### src/rtl/levinson_k_seq_if.sv
// Handshake bundle for the sequential reflection-coefficient stage.
//   master : drives in_valid, q, e, out_ready; observes in_ready, out_valid, k, sat, div_by_zero
//   slave  : the divider side (levinson_k_seq)
//   in_valid/in_ready   : operand handshake (q signed, e unsigned)
//   out_valid/out_ready : result handshake (k signed, sat, div_by_zero)
interface levinson_k_seq_if #(
   parameter int unsigned WIDTH = 32
) ();
   logic             in_valid;
   logic             in_ready;
   logic [WIDTH-1:0] q;
   logic [WIDTH-1:0] e;
   logic             out_valid;
   logic             out_ready;
   logic [WIDTH-1:0] k;
   logic             sat;
   logic             div_by_zero;

   modport master (
      output in_valid, q, e, out_ready,
      input  in_ready, out_valid, k, sat, div_by_zero
   );

   modport slave (
      input  in_valid, q, e, out_ready,
      output in_ready, out_valid, k, sat, div_by_zero
   );
endinterface

### src/rtl/levinson_k_seq.sv
// Sequential Levinson-Durbin reflection coefficient k = -q/e in fixed point.
// Radix-2 restoring divider, one quotient bit per cycle, symmetric saturation.
//   clk, rst : clock, synchronous active-high reset
//   bus      : levinson_k_seq_if slave modport (operand and result handshakes)
// Latency from accept edge: 2 cycles on the e==0/overflow path, WIDTH+2 otherwise.
module levinson_k_seq #(
   parameter int unsigned WIDTH  = 32,
   parameter int unsigned Q_FRAC = 33,
   parameter int unsigned E_FRAC = 34,
   parameter int unsigned K_FRAC = 31,
   parameter bit          ROUND  = 1'b0
) (
   input logic              clk,
   input logic              rst,
   levinson_k_seq_if.slave  bus
);
   localparam int          SHIFT = int'(K_FRAC) - int'(Q_FRAC) + int'(E_FRAC);
   localparam int unsigned W     = WIDTH;
   localparam int unsigned CW    = $clog2(WIDTH + 1);

   if (SHIFT < 0 || SHIFT > int'(WIDTH) || WIDTH < 2) begin : g_bad_params
      $error("levinson_k_seq: SHIFT must lie in [0, WIDTH] and WIDTH >= 2");
   end

   typedef enum logic [1:0] {StIdle, StCheck, StDiv, StDone} state_e;

   localparam logic [W-1:0] KMAX = {1'b0, {(W-1){1'b1}}};

   state_e          state_q, state_d;
   logic [W-1:0]    mag_q, mag_d;      // |q|, holds 2^(W-1) for the most negative q
   logic            neg_q, neg_d;      // q < 0
   logic [W-1:0]    den_q, den_d;
   logic [W-1:0]    rem_q, rem_d;
   logic [W-1:0]    quo_q, quo_d;      // low dividend bits shift out, quotient bits shift in
   logic [CW-1:0]   cnt_q, cnt_d;
   logic [W-1:0]    k_q, k_d;
   logic            sat_q, sat_d;
   logic            dbz_q, dbz_d;

   logic [2*W-1:0]  dividend;
   logic            ovf;
   logic [W:0]      trial, diff;
   logic            ge;
   logic [W-1:0]    rem_nx, quo_nx, res;
   logic            rnd;

   always_comb begin
      dividend = {{W{1'b0}}, mag_q} << SHIFT;
      // Quotient would not fit in W-1 magnitude bits.
      ovf      = dividend >= {1'b0, den_q, {(W-1){1'b0}}};
      trial    = {rem_q, quo_q[W-1]};
      diff     = trial - {1'b0, den_q};
      ge       = ~diff[W];
      rem_nx   = ge ? diff[W-1:0] : trial[W-1:0];
      quo_nx   = {quo_q[W-2:0], ge};
      rnd      = ROUND && ({rem_nx, 1'b0} >= {1'b0, den_q});
      // Quotient < 2^(W-1), so a round-up can at most reach 2^(W-1).
      res      = quo_nx + W'(rnd);
   end

   always_comb begin
      state_d = state_q;
      mag_d   = mag_q;
      neg_d   = neg_q;
      den_d   = den_q;
      rem_d   = rem_q;
      quo_d   = quo_q;
      cnt_d   = cnt_q;
      k_d     = k_q;
      sat_d   = sat_q;
      dbz_d   = dbz_q;

      unique case (state_q)
         StIdle: begin
            if (bus.in_valid) begin
               neg_d   = bus.q[W-1];
               mag_d   = bus.q[W-1] ? -bus.q : bus.q;
               den_d   = bus.e;
               state_d = StCheck;
            end
         end
         StCheck: begin
            cnt_d = '0;
            dbz_d = (den_q == '0);
            if (den_q == '0) begin
               sat_d   = (mag_q != '0);
               k_d     = (mag_q == '0) ? '0 : (neg_q ? KMAX : -KMAX);
               state_d = StDone;
            end else if (ovf) begin
               sat_d   = 1'b1;
               k_d     = neg_q ? KMAX : -KMAX;
               state_d = StDone;
            end else begin
               sat_d   = 1'b0;
               rem_d   = dividend[2*W-1:W];
               quo_d   = dividend[W-1:0];
               state_d = StDiv;
            end
         end
         StDiv: begin
            rem_d = rem_nx;
            quo_d = quo_nx;
            cnt_d = cnt_q + CW'(1);
            if (cnt_q == CW'(W - 1)) begin
               cnt_d   = '0;
               state_d = StDone;
               if (res[W-1]) begin
                  sat_d = 1'b1;
                  k_d   = neg_q ? KMAX : -KMAX;
               end else begin
                  k_d   = neg_q ? res : -res;
               end
            end
         end
         StDone: begin
            if (bus.out_ready) state_d = StIdle;
         end
         default: state_d = StIdle;
      endcase
   end

   always_ff @(posedge clk) begin
      if (rst) begin
         state_q <= StIdle;
         mag_q   <= '0;
         neg_q   <= 1'b0;
         den_q   <= '0;
         rem_q   <= '0;
         quo_q   <= '0;
         cnt_q   <= '0;
         k_q     <= '0;
         sat_q   <= 1'b0;
         dbz_q   <= 1'b0;
      end else begin
         state_q <= state_d;
         mag_q   <= mag_d;
         neg_q   <= neg_d;
         den_q   <= den_d;
         rem_q   <= rem_d;
         quo_q   <= quo_d;
         cnt_q   <= cnt_d;
         k_q     <= k_d;
         sat_q   <= sat_d;
         dbz_q   <= dbz_d;
      end
   end

   assign bus.in_ready    = (state_q == StIdle);
   assign bus.out_valid   = (state_q == StDone);
   assign bus.k           = k_q;
   assign bus.sat         = sat_q;
   assign bus.div_by_zero = dbz_q;
endmodule

### src/flat_wrapper.sv
// flat-port wrapper written by rule: the top's interface ports become plain ports
module levinson_k_seq_flat 
#(
   parameter int unsigned WIDTH  = 32,
   parameter int unsigned Q_FRAC = 33,
   parameter int unsigned E_FRAC = 34,
   parameter int unsigned K_FRAC = 31,
   parameter bit          ROUND  = 1'b0
)
  (clk, rst, bus_in_valid, bus_q, bus_e, bus_out_ready, bus_in_ready, bus_out_valid, bus_k, bus_sat, bus_div_by_zero);
  levinson_k_seq_if #(.WIDTH(WIDTH)) bus_i ();
  input logic clk;
  input logic rst;
  input wire logic [$bits(bus_i.in_valid)-1:0] bus_in_valid;
  input wire logic [$bits(bus_i.q)-1:0] bus_q;
  input wire logic [$bits(bus_i.e)-1:0] bus_e;
  input wire logic [$bits(bus_i.out_ready)-1:0] bus_out_ready;
  output wire logic [$bits(bus_i.in_ready)-1:0] bus_in_ready;
  output wire logic [$bits(bus_i.out_valid)-1:0] bus_out_valid;
  output wire logic [$bits(bus_i.k)-1:0] bus_k;
  output wire logic [$bits(bus_i.sat)-1:0] bus_sat;
  output wire logic [$bits(bus_i.div_by_zero)-1:0] bus_div_by_zero;
  assign bus_i.in_valid = bus_in_valid;
  assign bus_i.q = bus_q;
  assign bus_i.e = bus_e;
  assign bus_i.out_ready = bus_out_ready;
  assign bus_in_ready = bus_i.in_ready;
  assign bus_out_valid = bus_i.out_valid;
  assign bus_k = bus_i.k;
  assign bus_sat = bus_i.sat;
  assign bus_div_by_zero = bus_i.div_by_zero;
  levinson_k_seq #(.WIDTH(WIDTH), .Q_FRAC(Q_FRAC), .E_FRAC(E_FRAC), .K_FRAC(K_FRAC), .ROUND(ROUND)) u_core (.clk(clk), .rst(rst), .bus(bus_i));
endmodule
### config.mk
export PLATFORM = asap7
export DESIGN_NAME = levinson_k_seq_flat
export DESIGN_NICKNAME = d
export VERILOG_FILES = /design/src/rtl/levinson_k_seq_if.sv /design/src/rtl/levinson_k_seq.sv /design/src/flat_wrapper.sv
export SDC_FILE = /design/constraint.sdc
export NUM_CORES = 1
export LEC_CHECK = 0
export CAP_MARGIN = 10
export CELL_PAD_IN_SITES_DETAIL_PLACEMENT = 0
export CELL_PAD_IN_SITES_GLOBAL_PLACEMENT = 1
export CORE_UTILIZATION = 40
export CORNER = BC
export CTS_CLUSTER_SIZE = 40
export DETAILED_ROUTE_END_ITERATION = 16
export DONT_BUFFER_PORTS = 1
export PLACE_DENSITY_LB_ADDON = 0.1
export SLEW_MARGIN = 0
export SYNTH_ARGS = -nofsm -noshare
export SYNTH_HDL_FRONTEND = slang
export SYNTH_SLANG_ARGS = --single-unit
### constraint.sdc
# times in ps, capacitances in fF
create_clock -name clk -period 980 [get_ports clk]
set_clock_uncertainty 10 [all_clocks]
set_input_delay 196 -clock clk [delete_from_list [all_inputs] [get_ports clk]]
set_output_delay 196 -clock clk [all_outputs]
set_load 2 [all_outputs]
### asap7_excerpts/config.mk
# From asap7/config.mk (excerpt)
# A value set with ?= is a default, which the design's own settings replace.
export DONT_USE_CELLS          = *x1p*_ASAP7* *xp*_ASAP7*
export DONT_USE_CELLS          += SDF* ICG*
export MIN_ROUTING_LAYER       ?= M2
export MIN_CLK_ROUTING_LAYER   ?= M4
export MAX_ROUTING_LAYER       ?= M7
### asap7_excerpts/tech.lef
# From asap7/lef/asap7_tech_1x_201209.lef (excerpt)
LAYER M1
  TYPE ROUTING ;
  DIRECTION VERTICAL ;
  PITCH 0.036 ;
  WIDTH 0.018 ;
END M1
LAYER M2
  TYPE ROUTING ;
  DIRECTION HORIZONTAL ;
  WIDTH 0.018 ;
  PITCH 0.045 0.036 ;
END M2
LAYER M3
  TYPE ROUTING ;
  DIRECTION VERTICAL ;
  PITCH 0.036 ;
  WIDTH 0.018 ;
END M3
LAYER M4
  TYPE ROUTING ;
  DIRECTION HORIZONTAL ;
  PITCH 0.048 ;
  WIDTH 0.024 ;
END M4
LAYER M5
  TYPE ROUTING ;
  DIRECTION VERTICAL ;
  PITCH 0.048 ;
  WIDTH 0.024 ;
END M5
LAYER M6
  TYPE ROUTING ;
  DIRECTION HORIZONTAL ;
  PITCH 0.064 ;
  WIDTH 0.032 ;
END M6
LAYER M7
  TYPE ROUTING ;
  DIRECTION VERTICAL ;
  PITCH 0.064 ;
  WIDTH 0.032 ;
  TYPE ROUTING ;
  DIRECTION VERTICAL ;
END M7
# From asap7/lef/asap7sc7p5t_28_R_1x_220121a.lef (excerpt)
SITE asap7sc7p5t
  CLASS CORE ;
  SIZE 0.054 BY 0.270 ;
END asap7sc7p5t
### asap7_excerpts/setRC.tcl
# From asap7/setRC.tcl (excerpt)
# kohm/um and fF/um, for estimates until the routed wires are extracted.
set_layer_rc -layer M2 -resistance 4.62311E-02 -capacitance 1.84542E-01
set_layer_rc -layer M3 -resistance 3.63251E-02 -capacitance 1.53955E-01
set_layer_rc -layer M4 -resistance 2.03083E-02 -capacitance 1.89434E-01
set_layer_rc -layer M5 -resistance 1.93005E-02 -capacitance 1.71593E-01
set_layer_rc -layer M6 -resistance 1.18619E-02 -capacitance 1.76146E-01
set_layer_rc -layer M7 -resistance 1.25311E-02 -capacitance 1.47030E-01
set_wire_rc -signal -resistance 3.23151E-02 -capacitance 1.73323E-01
set_wire_rc -clock -resistance 5.13971E-02 -capacitance 1.44549E-01
### asap7_excerpts/cells.lib
/* Excerpt of the cell library that the flow read, with its values unchanged. It holds, for a
   selection of cell families, the type with the most instances after synthesis of the first run. It
   also covers part of the worst setup path after layout of the first run. Delay tables are given
   for some arcs of that path, cut to the rows and columns near its slews and loads. Of an arc's
   conditions, only those that set its delay on the path are kept. Further tables are examples, with
   their first few index points only. Units and nominal conditions, the same in each file, are given
   once. Other cells, attributes and tables are omitted. */
/* asap7/lib/NLDM/asap7sc7p5t_AO_RVT_FF_nldm_211120.lib.gz */
library (asap7sc7p5t_AO_RVT_FF_nldm_211120) {
  delay_model : table_lookup;
  capacitive_load_unit (1,ff);
  leakage_power_unit : "1pW";
  time_unit : "1ps";
  voltage_unit : "1V";
  input_threshold_pct_fall : 50;
  input_threshold_pct_rise : 50;
  nom_temperature : 0;
  nom_voltage : 0.77;
  output_threshold_pct_fall : 50;
  output_threshold_pct_rise : 50;
  slew_lower_threshold_pct_fall : 10;
  slew_lower_threshold_pct_rise : 10;
  slew_upper_threshold_pct_fall : 90;
  slew_upper_threshold_pct_rise : 90;
  operating_conditions (PVT_0P77V_0C) {
    process : 1;
    temperature : 0;
    voltage : 0.77;
  }
  lu_table_template (delay_template_7x7_x1) {
    variable_1 : input_net_transition;
    variable_2 : total_output_net_capacitance;
  }
  cell (AO221x1_ASAP7_75t_R) {
    area : 0.1458;
    pin (Y) {
      direction : output;
      function : "(A1 * A2) + (B1 * B2) + (C)";
      max_capacitance : 46.08;
      timing () {
        related_pin : "C";
        timing_sense : positive_unate;
        timing_type : combinational;
        when : "(A1 * !A2 * B1 * !B2)";
        cell_fall (delay_template_7x7_x1) {
          index_1 ("20, 40, 80, 160");
          index_2 ("0.72, 1.44");
          values ( \
            "24.3661, 26.9338", \
            "28.2095, 30.8302", \
            "34.0068, 36.7538", \
            "42.6049, 45.5528" \
          );
        }
      }
    }
    pin (A1) {
      direction : input;
      capacitance : 0.524398;
      rise_capacitance : 0.51688;
      fall_capacitance : 0.524398;
    }
    pin (A2) {
      direction : input;
      capacitance : 0.490212;
      rise_capacitance : 0.487368;
      fall_capacitance : 0.490212;
    }
    pin (B1) {
      direction : input;
      capacitance : 0.570435;
      rise_capacitance : 0.570421;
      fall_capacitance : 0.570435;
    }
    pin (B2) {
      direction : input;
      capacitance : 0.537586;
      rise_capacitance : 0.537586;
      fall_capacitance : 0.532511;
    }
    pin (C) {
      direction : input;
      capacitance : 0.534412;
      rise_capacitance : 0.526688;
      fall_capacitance : 0.534412;
    }
  }
}
/* asap7/lib/NLDM/asap7sc7p5t_INVBUF_RVT_FF_nldm_220122.lib.gz */
library (asap7sc7p5t_INVBUF_RVT_FF_nldm_211120) {
  lu_table_template (delay_template_7x7_x1) {
    variable_1 : input_net_transition;
    variable_2 : total_output_net_capacitance;
  }
  cell (BUFx10_ASAP7_75t_R) {
    area : 0.20412;
    pin (Y) {
      direction : output;
      function : "A";
      max_capacitance : 368.64;
      timing () {
        related_pin : "A";
        timing_sense : positive_unate;
        timing_type : combinational;
        cell_fall (delay_template_7x7_x1) {
          index_1 ("80, 160, 320");
          index_2 ("5.76, 11.52, 23.04, 46.08");
          values ( \
            "34.4097, 36.8139, 40.6709, 47.1225", \
            "45.3563, 47.9265, 52.1035, 58.8488", \
            "60.7827, 63.7239, 68.4157, 75.7286" \
          );
        }
      }
    }
    pin (A) {
      direction : input;
      capacitance : 1.3354;
      rise_capacitance : 1.33381;
      fall_capacitance : 1.3354;
    }
  }
  cell (BUFx2_ASAP7_75t_R) {
    area : 0.0729;
    leakage_power () {
      value : 86.9786;
    }
    pin (Y) {
      direction : output;
      function : "A";
      max_capacitance : 92.16;
    }
    pin (A) {
      direction : input;
      capacitance : 0.577042;
      rise_capacitance : 0.577042;
      fall_capacitance : 0.576706;
    }
  }
  cell (INVx1_ASAP7_75t_R) {
    area : 0.04374;
    leakage_power () {
      value : 32.6162;
    }
    pin (Y) {
      direction : output;
      function : "!A";
      max_capacitance : 46.08;
    }
    pin (A) {
      direction : input;
      capacitance : 0.683716;
      rise_capacitance : 0.683678;
      fall_capacitance : 0.683716;
    }
  }
}
/* asap7/lib/NLDM/asap7sc7p5t_OA_RVT_FF_nldm_211120.lib.gz */
library (asap7sc7p5t_OA_RVT_FF_nldm_211120) {
  power_lut_template (power_template_7x7_x1) {
    variable_1 : input_transition_time;
    variable_2 : total_output_net_capacitance;
  }
  cell (OA211x2_ASAP7_75t_R) {
    area : 0.11664;
    leakage_power () {
      value : 109.87;
    }
    pin (Y) {
      direction : output;
      function : "(A1 * B * C) + (A2 * B * C)";
      max_capacitance : 92.16;
      internal_power () {
        related_pin : "C";
        when : "(!A1 * A2 * B)";
        rise_power (power_template_7x7_x1) {
          index_1 ("5, 10");
          index_2 ("1.44, 2.88");
          values ( \
            "0.241871, 0.248194", \
            "0.239628, 0.245737" \
          );
        }
      }
    }
    pin (A1) {
      direction : input;
      capacitance : 0.541166;
      rise_capacitance : 0.536639;
      fall_capacitance : 0.541166;
    }
    pin (A2) {
      direction : input;
      capacitance : 0.570419;
      rise_capacitance : 0.570067;
      fall_capacitance : 0.570419;
    }
    pin (B) {
      direction : input;
      capacitance : 0.437017;
      rise_capacitance : 0.437017;
      fall_capacitance : 0.430291;
    }
    pin (C) {
      direction : input;
      capacitance : 0.447261;
      rise_capacitance : 0.447261;
      fall_capacitance : 0.439142;
    }
  }
}
/* asap7/lib/NLDM/asap7sc7p5t_SIMPLE_RVT_FF_nldm_211120.lib.gz */
library (asap7sc7p5t_SIMPLE_RVT_FF_nldm_250407) {
  lu_table_template (delay_template_7x7) {
    variable_1 : input_net_transition;
    variable_2 : total_output_net_capacitance;
  }
  cell (AND2x2_ASAP7_75t_R) {
    area : 0.08748;
    cell_leakage_power : 91.3895;
    leakage_power () {
      value : 91.3895;
    }
    pin (Y) {
      direction : output;
      function : "(A * B)";
      max_capacitance : 92.16;
    }
    pin (A) {
      direction : input;
      capacitance : 0.565527;
      rise_capacitance : 0.565527;
      fall_capacitance : 0.554236;
    }
    pin (B) {
      direction : input;
      capacitance : 0.577011;
      rise_capacitance : 0.576139;
      fall_capacitance : 0.577011;
    }
  }
  cell (NAND2x2_ASAP7_75t_R) {
    area : 0.1458;
    pin (Y) {
      direction : output;
      function : "(!A) + (!B)";
      max_capacitance : 92.16;
      timing () {
        related_pin : "A";
        timing_sense : negative_unate;
        timing_type : combinational;
        cell_rise (delay_template_7x7) {
          index_1 ("80, 160");
          index_2 ("11.52, 23.04, 46.08, 92.16");
          values ( \
            "44.9362, 62.9085, 93.5507, 154.657", \
            "61.2255, 84.9883, 121.485, 183.076" \
          );
        }
      }
    }
    pin (A) {
      direction : input;
      capacitance : 2.09909;
      rise_capacitance : 2.09909;
      fall_capacitance : 2.03619;
    }
    pin (B) {
      direction : input;
      capacitance : 2.22176;
      rise_capacitance : 2.21795;
      fall_capacitance : 2.22176;
    }
  }
  cell (OR3x1_ASAP7_75t_R) {
    area : 0.08748;
    pin (Y) {
      direction : output;
      function : "(A) + (B) + (C)";
      max_capacitance : 46.08;
      timing () {
        related_pin : "C";
        timing_sense : positive_unate;
        timing_type : combinational;
        cell_rise (delay_template_7x7) {
          index_1 ("40, 80, 160");
          index_2 ("1.44, 2.88");
          values ( \
            "19.9272, 23.8788", \
            "23.808, 27.7813", \
            "28.3187, 32.3584" \
          );
        }
      }
    }
    pin (A) {
      direction : input;
      capacitance : 0.653695;
      rise_capacitance : 0.653695;
      fall_capacitance : 0.652467;
    }
    pin (B) {
      direction : input;
      capacitance : 0.613187;
      rise_capacitance : 0.60146;
      fall_capacitance : 0.613187;
    }
    pin (C) {
      direction : input;
      capacitance : 0.646268;
      rise_capacitance : 0.633163;
      fall_capacitance : 0.646268;
    }
  }
}
/* asap7/lib/NLDM/asap7sc7p5t_SEQ_RVT_FF_nldm_220123.lib */
library (asap7sc7p5t_SEQ_RVT_FF_nldm_220123) {
  lu_table_template (delay_template_7x7) {
    variable_1 : input_net_transition;
    variable_2 : total_output_net_capacitance;
  }
  power_lut_template (passive_power_template_7x1) {
    variable_1 : input_transition_time;
  }
  cell (DFFHQNx1_ASAP7_75t_R) {
    area : 0.2916;
    leakage_power () {
      value : 150.698;
    }
    pin (QN) {
      direction : output;
      function : "IQN";
      max_capacitance : 46.08;
      timing () {
        related_pin : "CLK";
        timing_sense : non_unate;
        timing_type : rising_edge;
        cell_rise (delay_template_7x7) {
          index_1 ("10, 20");
          index_2 ("5.76, 11.52, 23.04, 46.08");
          values ( \
            "53.2093, 69.1807, 99.5755, 159.863", \
            "55.7888, 71.7458, 102.15, 162.447" \
          );
        }
      }
    }
    pin (CLK) {
      direction : input;
      capacitance : 0.52201;
      rise_capacitance : 0.517449;
      fall_capacitance : 0.52201;
      internal_power () {
        when : "(!D * !QN)";
        fall_power (passive_power_template_7x1) {
          index_1 ("5, 10, 20");
          values ( \
            "0.729938, 0.724046, 0.718802" \
          );
        }
      }
    }
    pin (D) {
      direction : input;
      capacitance : 0.62135;
      rise_capacitance : 0.62135;
      fall_capacitance : 0.619256;
    }
    ff (IQN,IQNN) {
      clocked_on : "CLK";
      next_state : "!D";
    }
  }
}
# Cells and area after synthesis of the first run, for the excerpt's cell types
# synth_cells_by_type
cell_type,count,area_um2
DFFHQNx1,171,49.864
INVx1,145,6.342
BUFx2,119,8.675
OA211x2,114,13.297
AND2x2,113,9.885
OR3x1,41,3.587
AO221x1,13,1.895
types not in the excerpt (32),773,90.921
total,1489,184.466

# Worst setup path after layout of the first run, arc by arc
# With extracted wires. A load is pins plus wire; the timer also models wire resistance, so a delay can differ from the table's value at that load.
# layout_path_start
path_type,register to register
launch_clock_arrival_ps,60.3
# layout_arcs
cell_type,pins,edges,input_wire_delay_ps,in_slew_ps,fanout,output_load_fF,arc_delay_ps
DFFHQNx1,CLK -> QN,rise -> rise,0.0,11.6,16,14.21,75.2
INVx1,A -> Y,rise -> fall,1.9,95.0,30,27.12,89.4
NAND2x2,A -> Y,fall -> rise,6.1,157.3,37,31.40,94.4
OR3x1,C -> Y,rise -> rise,0.9,139.2,3,2.07,28.9
OA33x2,B1 -> Y,rise -> rise,0.1,16.4,35,37.41,61.7
AOI21x1,B -> Y,rise -> fall,15.6,137.3,14,13.55,60.5
BUFx10,A -> Y,fall -> fall,0.5,104.1,15,15.10,40.4
AO21x1,A2 -> Y,fall -> fall,2.5,19.5,12,12.42,45.0
AO221x1,C -> Y,fall -> fall,2.0,68.4,1,0.75,32.4
INVx1,A -> Y,fall -> rise,0.1,10.8,1,0.69,6.7
# layout_path_end
arrival_time_ps,624.5
t_required_ps,1021.4
setup_slack_ps,397.0

==> summary.txt, run 1 <==
Run status
  • Status: finished, final reports clean

Drt
  • Routed WL: approximately 4500 um
  • DRT Pass-1 Iters: 4
  • Vias: between 10000 and 15000
  • Drt wl/cell: a little under 3 um
  • DRC viols: 0
  • Post-DRT Antenna Nets: 0
  • Via density: roughly 8.4
  • Iter 0 DRT Violations: ~260

Power and ir drop
  • NetSw: about 0.46 mW
  • Clock Power Share: 0.262
  • Maximum vdd drop: between 2000 and 3000 uV
  • Pwr per Cell Area: 7270 nW/um^2
  • Sequential power share: 0.260
  • Internal power: just over 0.9 mW
  • Final Power: about 1.4 mW
  • Leakage: about 130 nW
  • Switching Share: 0.336
  • Comb pwr share: 0.478

Global routing
  • Vias in the first global route: ~12000
  • Gr usage total: 0.0988
  • Largest net degree at the start of global routing: 70
  • Total gr overflow: 0
  • First-pass GRT wire length: approximately 7000 um

Die
  • Top Ports: around 100
  • Core area: around 460 um^2
  • Die Y-Extent: ~23 um
  • Die area: between 500 and 600 um^2
  • Die width: 23.5 um
  • Starting density of the core: 0.403
  • FP Rows: 79

Layout
  • # nets final: between 1000 and 1500
  • Post-route cell area: approximately 190 um^2
  • Ratio of cells with drive above 1 in the final layout: 0.362
  • Antenna diodes: 0
  • Layout Area Growth over Synthesis: 2.93%

Timing
  • Final setup viols: 0
  • Max-slew violations: 0
  • Fmax: ~1.7 GHz
  • RSZ-0062 raised after global routing: no
  • Minimum clock period after layout: about 580 ps
  • Setup_tns: 0 ps
  • Slew HR: 0.310
  • Final Hold Fails: 0
  • Period utilization: 0.595
  • Tightest Pin Transition: between 200 and 250 ps

Clock tree
  • Clock sinks: around 170
  • Skew-Pair Late Insertion Delay: 63 ps
  • Post_cts resized: 0
  • Clock transition at path regs: ~12 ps
  • Clock tree buffer depth: 2
  • CTS root buffer: BUFx8
  • Total CTS buffers: 17
  • Hold Buf Count CTS: 0
  • CTS tree: built
  • CTS HTree Levels: 4
  • Postcts setup bufs: 0

Worst hold path
  • Worst hold-check path type: reg2reg
  • Hold path startpoint: u_core.bus.k[17]

Yosys
  • Mapped Area: ~180 um^2
  • #FFs+latches synth: roughly 170
  • Yosys cell types: 39
  • Syn Area/Cell: between 0.1 and 0.15 um^2
  • Asr flop ratio synth: 0
  • Synth top cells by count: 171 x DFFHQNx1, 145 x INVx1, 119 x BUFx2
  • Top cell type's share of synthesized area: 0.270
  • YS warnings: 1
  • Synth top area cells: DFFHQNx1 27%, XNOR2x2 8.3%, OA211x2 7.2%
  • Cell taking the most area after synthesis: DFFHQNx1
  • Top FF cell, synth: DFFHQNx1
  • Mapped Cells: between 1000 and 1500
  • Syn nets: 1558
  • Most common cell in the synthesized netlist: DFFHQNx1
  • Sequential cell area fraction in the yosys report: 0.270

Critical path
  • CP arrival: between 600 and 700 ps
  • Startpoint types: register
  • CP Data Required Time: around 1000 ps
  • Critical Path End Type: register
  • Worst Setup SP: u_core.state_q[1]
  • Startpoint of the worst-slack reg-to-reg timing path: u_core.state_q[1]
  • Crit path max fanout: 37
  • Crit Path Class: reg2reg

Placed design
  • Detailed placer's ending HPWL: about 3300 um
  • GPL Wtd Cong: 0.565
  • DP Area: approximately 180 um^2
  • Port Buffer Count: 0

Job
  • Max Cap Viol: 0
logic make-up after synthesis:
logic type / synth area share
compound gates: 0.299
xor+xnor: 0.0957
fa+ha+maj: 0.0153
buf+inv: 0.0814
flops: 0.270
simple gates: 0.238
through the flow:
step,hold slack (ps),worst slack (ps),utilization,cells
global placement,30.2,370,0.396,1535
detailed placement,30.3,368,0.397,1536
global route,32.1,373,0.415,1568
floorplan,29.0,388,-,1489
CTS,30.8,402,0.415,1568
finish,30.4,397,0.415,1568
path summary, 6_finish.rpt:
path	to	slack, ps	cells past startpoint
setup / recovery	u_core.bus.k[22]	397	9
hold / removal	u_core.bus.k[17]	30	1
setup reg to reg	u_core.bus.k[22]	397	9
hold reg to reg	u_core.bus.k[17]	30	1
metal layers:
metal  up-vias  wire length (um)  track usage
M1        5113                 -            -
M2        7474              1910        0.227
M3         505              2260        0.201
M4          70               277       0.0307
M5           0                85       0.0216
M6           0                 0            0
M7           -                 0            0
cells in the final DEF, fill, tap and decap left out, drive strengths merged, types with 16 or more instances in the layout:
master	instances
OR3	41
AND3	50
INV	148
DFFHQN	171
XNOR2	97
MAJ	20
OAI22	35
NAND2	100
BUF	37
OAI21	23
AO22	18
OR2	54
AOI221	16
AND5	22
AND2	113
AOI211	32
OA211	114
OA21	42
AOI21	36
AO21	96
AND4	52
registers in the layout (all words and copies together) (netlist names):
register                count
u_core.bus.k               32
u_core.den_q               32
u_core.mag_q               32
u_core.quo_q               32
u_core.rem_q               32
u_core.cnt_q                6
u_core.state_q              2
u_core.bus.div_by_zero      1
u_core.bus.sat              1
u_core.neg_q                1
worst max-delay path, stage by stage, from the launching register on:
cell and delay (ps):
DFFHQNx1 75, INVx1 89, NAND2x2 94, OR3x1 29, OA33x2 62, AOI21x1 60, BUFx10 40, AO21x1 45
AO221x1 32, INVx1 7
layout make-up:
class / count / area (um^2)
clock buffers: 29 / 8.25
clock inverters: 3 / 0.277
fillers: 2337 / 267
inverters: 145 / 6.36
multi-input cells: 1054 / 120
flip-flops and latches: 171 / 49.9
well taps: 158 / 4.61
repair buffers: 8 / 0.816
power groups by stage:
stage	Combinational [mW]	Clock, mW	Sequential, mW
finish	0.659	0.362	0.358
global route	0.688	0.377	0.361
CTS	0.661	0.367	0.359
detailed placement	0.659	0	0.366
global placement	0.659	0	0.366
floorplan	0.618	0	0.348
No activity file was read; power rests on OpenSTA's default activity.
==> run 2: changes to the inputs <==
--- a/config.mk
+++ b/config.mk
@@ -5,6 +5,7 @@
 export SDC_FILE = /design/constraint.sdc
 export NUM_CORES = 1
 export LEC_CHECK = 0
+export ABC_AREA = 1
 export CAP_MARGIN = 10
 export CELL_PAD_IN_SITES_DETAIL_PLACEMENT = 0
 export CELL_PAD_IN_SITES_GLOBAL_PLACEMENT = 1
==> constraint.sdc (replaced) <==
# times in ps, capacitances in fF
create_clock -name clk -period 590 [get_ports clk]
set_clock_uncertainty 10 [all_clocks]
set_input_delay 118 -clock clk [delete_from_list [all_inputs] [get_ports clk]]
set_output_delay 118 -clock clk [all_outputs]
set_load 2 [all_outputs]
==> summary.txt, run 2 <==
Run status
  • Status: finished, final reports clean

Layout
  • Ratio of cells with drive above 1 in the final layout: 0.279
  • Layout Area Growth over Synthesis: 2.85%
  • Area of the multi-input gates: about 130 um^2
  • Fillers: roughly 2600
  • Post-route cell area: 204 um^2
  • # nets final: 1733
  • FF/Latch Area: 49.9 um^2
  • Most common cell after layout, fill and taps aside: INVx1
  • Antenna diodes: 0
  • Most frequent cells in the layout: 255 x INVx1, 205 x OA21x2, 171 x DFFHQNx1

Power and ir drop
  • Leakage: approximately 140 nW
  • Clock Power Share: 0.180
  • Sequential power share: 0.217
  • Pwr per Cell Area: 15500 nW/um^2
  • NetSw: between 1 and 1.5 mW
  • Internal power: about 1.8 mW
  • Maximum vdd drop: 7170 uV
  • Switching Share: 0.437
  • Comb pwr share: 0.603

Clock tree
  • Skew-Pair Late Insertion Delay: between 70 and 80 ps
  • Post_cts resized: 0
  • CTS root buffer: BUFx8
  • Clock transition at path regs: between 10 and 15 ps
  • Total CTS buffers: 17
  • Hold Buf Count CTS: 0
  • CTS tree: built
  • Clock sinks: 171
  • Postcts setup bufs: 0
  • CTS HTree Levels: 4
  • Clock tree buffer depth: 2

Timing
  • Setup_tns: 0 ps
  • Slew HR: 0.297
  • Final hold slack: 32.8 ps
  • RSZ-0062 raised after global routing: no
  • Tightest Pin Transition: 225 ps
  • Fmax: 2.36 GHz
  • Minimum clock period after layout: 424 ps
  • Max-slew violations: 0
  • Period utilization: 0.719
  • Final Hold Fails: 0
  • Final setup viols: 0

Drt
  • Post-DRT Antenna Nets: 0
  • DRT Pass-1 Iters: 4
  • Iter 0 DRT Violations: between 150 and 200
  • Routed WL: between 4000 and 5000 um
  • Drt wl/cell: between 2 and 3 um
  • Via density: roughly 7.4
  • Vias: ~14000
  • DRC viols: 0

Critical path
  • CP cell instances: INVx1 > NAND2x1 > INVx1 > FAx1 > INVx1 > NOR2x1 > OAI21x1 > OAI21x1 > NAND2x1 > AOI21x1 > OAI21x1 > NAND2x2 > INVx2 > AO21x1 > OA21x2 > AOI21x1
  • Reg2Reg Depth: 16
  • CP Data Required Time: 622 ps
  • CP arrival: 456 ps
  • Startpoint of the worst-slack reg-to-reg timing path: u_core.den_q[0]
  • Slowest stage cell, crit path: NAND2x2
  • Crit Path Class: reg2reg
  • Worst flop-to-flop path endpoint: u_core.rem_q[16]
  • Startpoint types: register
  • Max stage delay on crit path: 62 ps
  • Critical Path End Type: register
  • Reg2Reg Setup Slack: 166 ps
  • Crit path max fanout: 31

Yosys
  • Sequential cell area fraction in the yosys report: 0.251
  • Mapped Area: around 200 um^2
  • Synth top cells by count: 257 x INVx1, 205 x OA21x2, 171 x DFFHQNx1
  • Syn Area/Cell: approximately 0.11 um^2
  • Synth top area cells: DFFHQNx1 25%, OA21x2 11%, AOI21x1 8.8%
  • Syn nets: ~1800
  • #FFs+latches synth: 171
  • Yosys cell types: 42
  • Asr flop ratio synth: 0
  • Mapped Cells: 1736
  • Cell taking the most area after synthesis: DFFHQNx1
  • Most common cell in the synthesized netlist: INVx1
  • Top FF cell, synth: DFFHQNx1
  • YS warnings: 1
  • Top cell type's share of synthesized area: 0.251

Die
  • Starting density of the core: 0.403
  • Core area: 493 um^2
  • FP Rows: a little over 80
  • Die Y-Extent: ~24 um
  • Die width: between 20 and 25 um
  • Die area: 590 um^2
  • Top Ports: approximately 100

Worst hold path
  • Hold path startpoint: bus_e[23]
  • Worst hold endpoint: u_core.den_q[23]
  • Worst hold-check path type: in2reg
  • Hold Path Depth: 1

Placed design
  • DP Area: around 200 um^2
  • Port Buffer Count: 0
  • GPL Wtd Cong: about 0.58
  • Detailed placer's ending HPWL: about 3600 um

Global routing
  • Total gr overflow: 0
  • Vias in the first global route: approximately 13000
  • First-pass GRT wire length: a little over 7000 um
  • Largest net degree at the start of global routing: 58
  • Gr usage total: 0.0999

Job
  • Max Cap Viol: 0
## run 2: kinds of logic after synthesis
family | synth area share
compound gates | 0.334
xor+xnor | 0.0864
fa+ha+maj | 0.00763
buf+inv | 0.103
flops | 0.251
simple gates | 0.218
## run 2: worst max-delay path: cells and delay by family, from the launching register on
kind,cells,cell delay (ps)
adders and majority gates,1,25
buffers and inverters,4,93
AOI/OAI and AO/OA,7,110
DFF,1,49
and+or+nand+nor,4,96
## run 2: worst max-delay path by stage
stage	from	end	cells past startpoint	slack, ps
finish	u_core.den_q[0]	u_core.rem_q[16]	16	166
global route	u_core.den_q[0]	u_core.rem_q[16]	16	151
CTS	u_core.den_q[0]	u_core.rem_q[2]	17	175
detailed placement	u_core.den_q[0]	u_core.rem_q[2]	17	173
global placement	u_core.den_q[0]	u_core.rem_q[2]	17	175
floorplan	bus_q[0]	u_core.mag_q[28]	13	224
## run 2: power groups by stage
stage | clock network [mW] | logic [mW] | registers [mW]
after floorplan | 0 | 1.80 | 0.650
after global routing | 0.594 | 2.00 | 0.694
after detailed placement | 0 | 1.91 | 0.702
final | 0.571 | 1.91 | 0.688
after global placement | 0 | 1.92 | 0.702
after CTS | 0.574 | 1.92 | 0.688
## run 2: stage by stage
stage | total power, mW | util | worst slack, ps | cells
after global routing | 3.29 | 0.415 | 151 | 1840
after global placement | 2.62 | 0.398 | 175 | 1809
after detailed placement | 2.62 | 0.398 | 173 | 1809
after floorplan | 2.45 | - | 224 | 1736
final | 3.17 | 0.415 | 166 | 1840
after CTS | 3.18 | 0.415 | 175 | 1840
## run 2: cell type report
cell class              count  area share
multi-input cells        1197       0.628
flip-flops and latches    171       0.244
inverters                 261      0.0564
clock buffers              24      0.0348
well taps                 164      0.0234
repair buffers             16     0.00742
clock inverters             7     0.00564
## run 2: routing by layer
layer	GRT usage	up-vias	wire [um]
M7	0	-	0
M4	0.0273	63	265
M2	0.231	7579	2060
M5	0.0207	0	86
M3	0.206	469	2370
M1	-	5551	-
M6	0	0	0
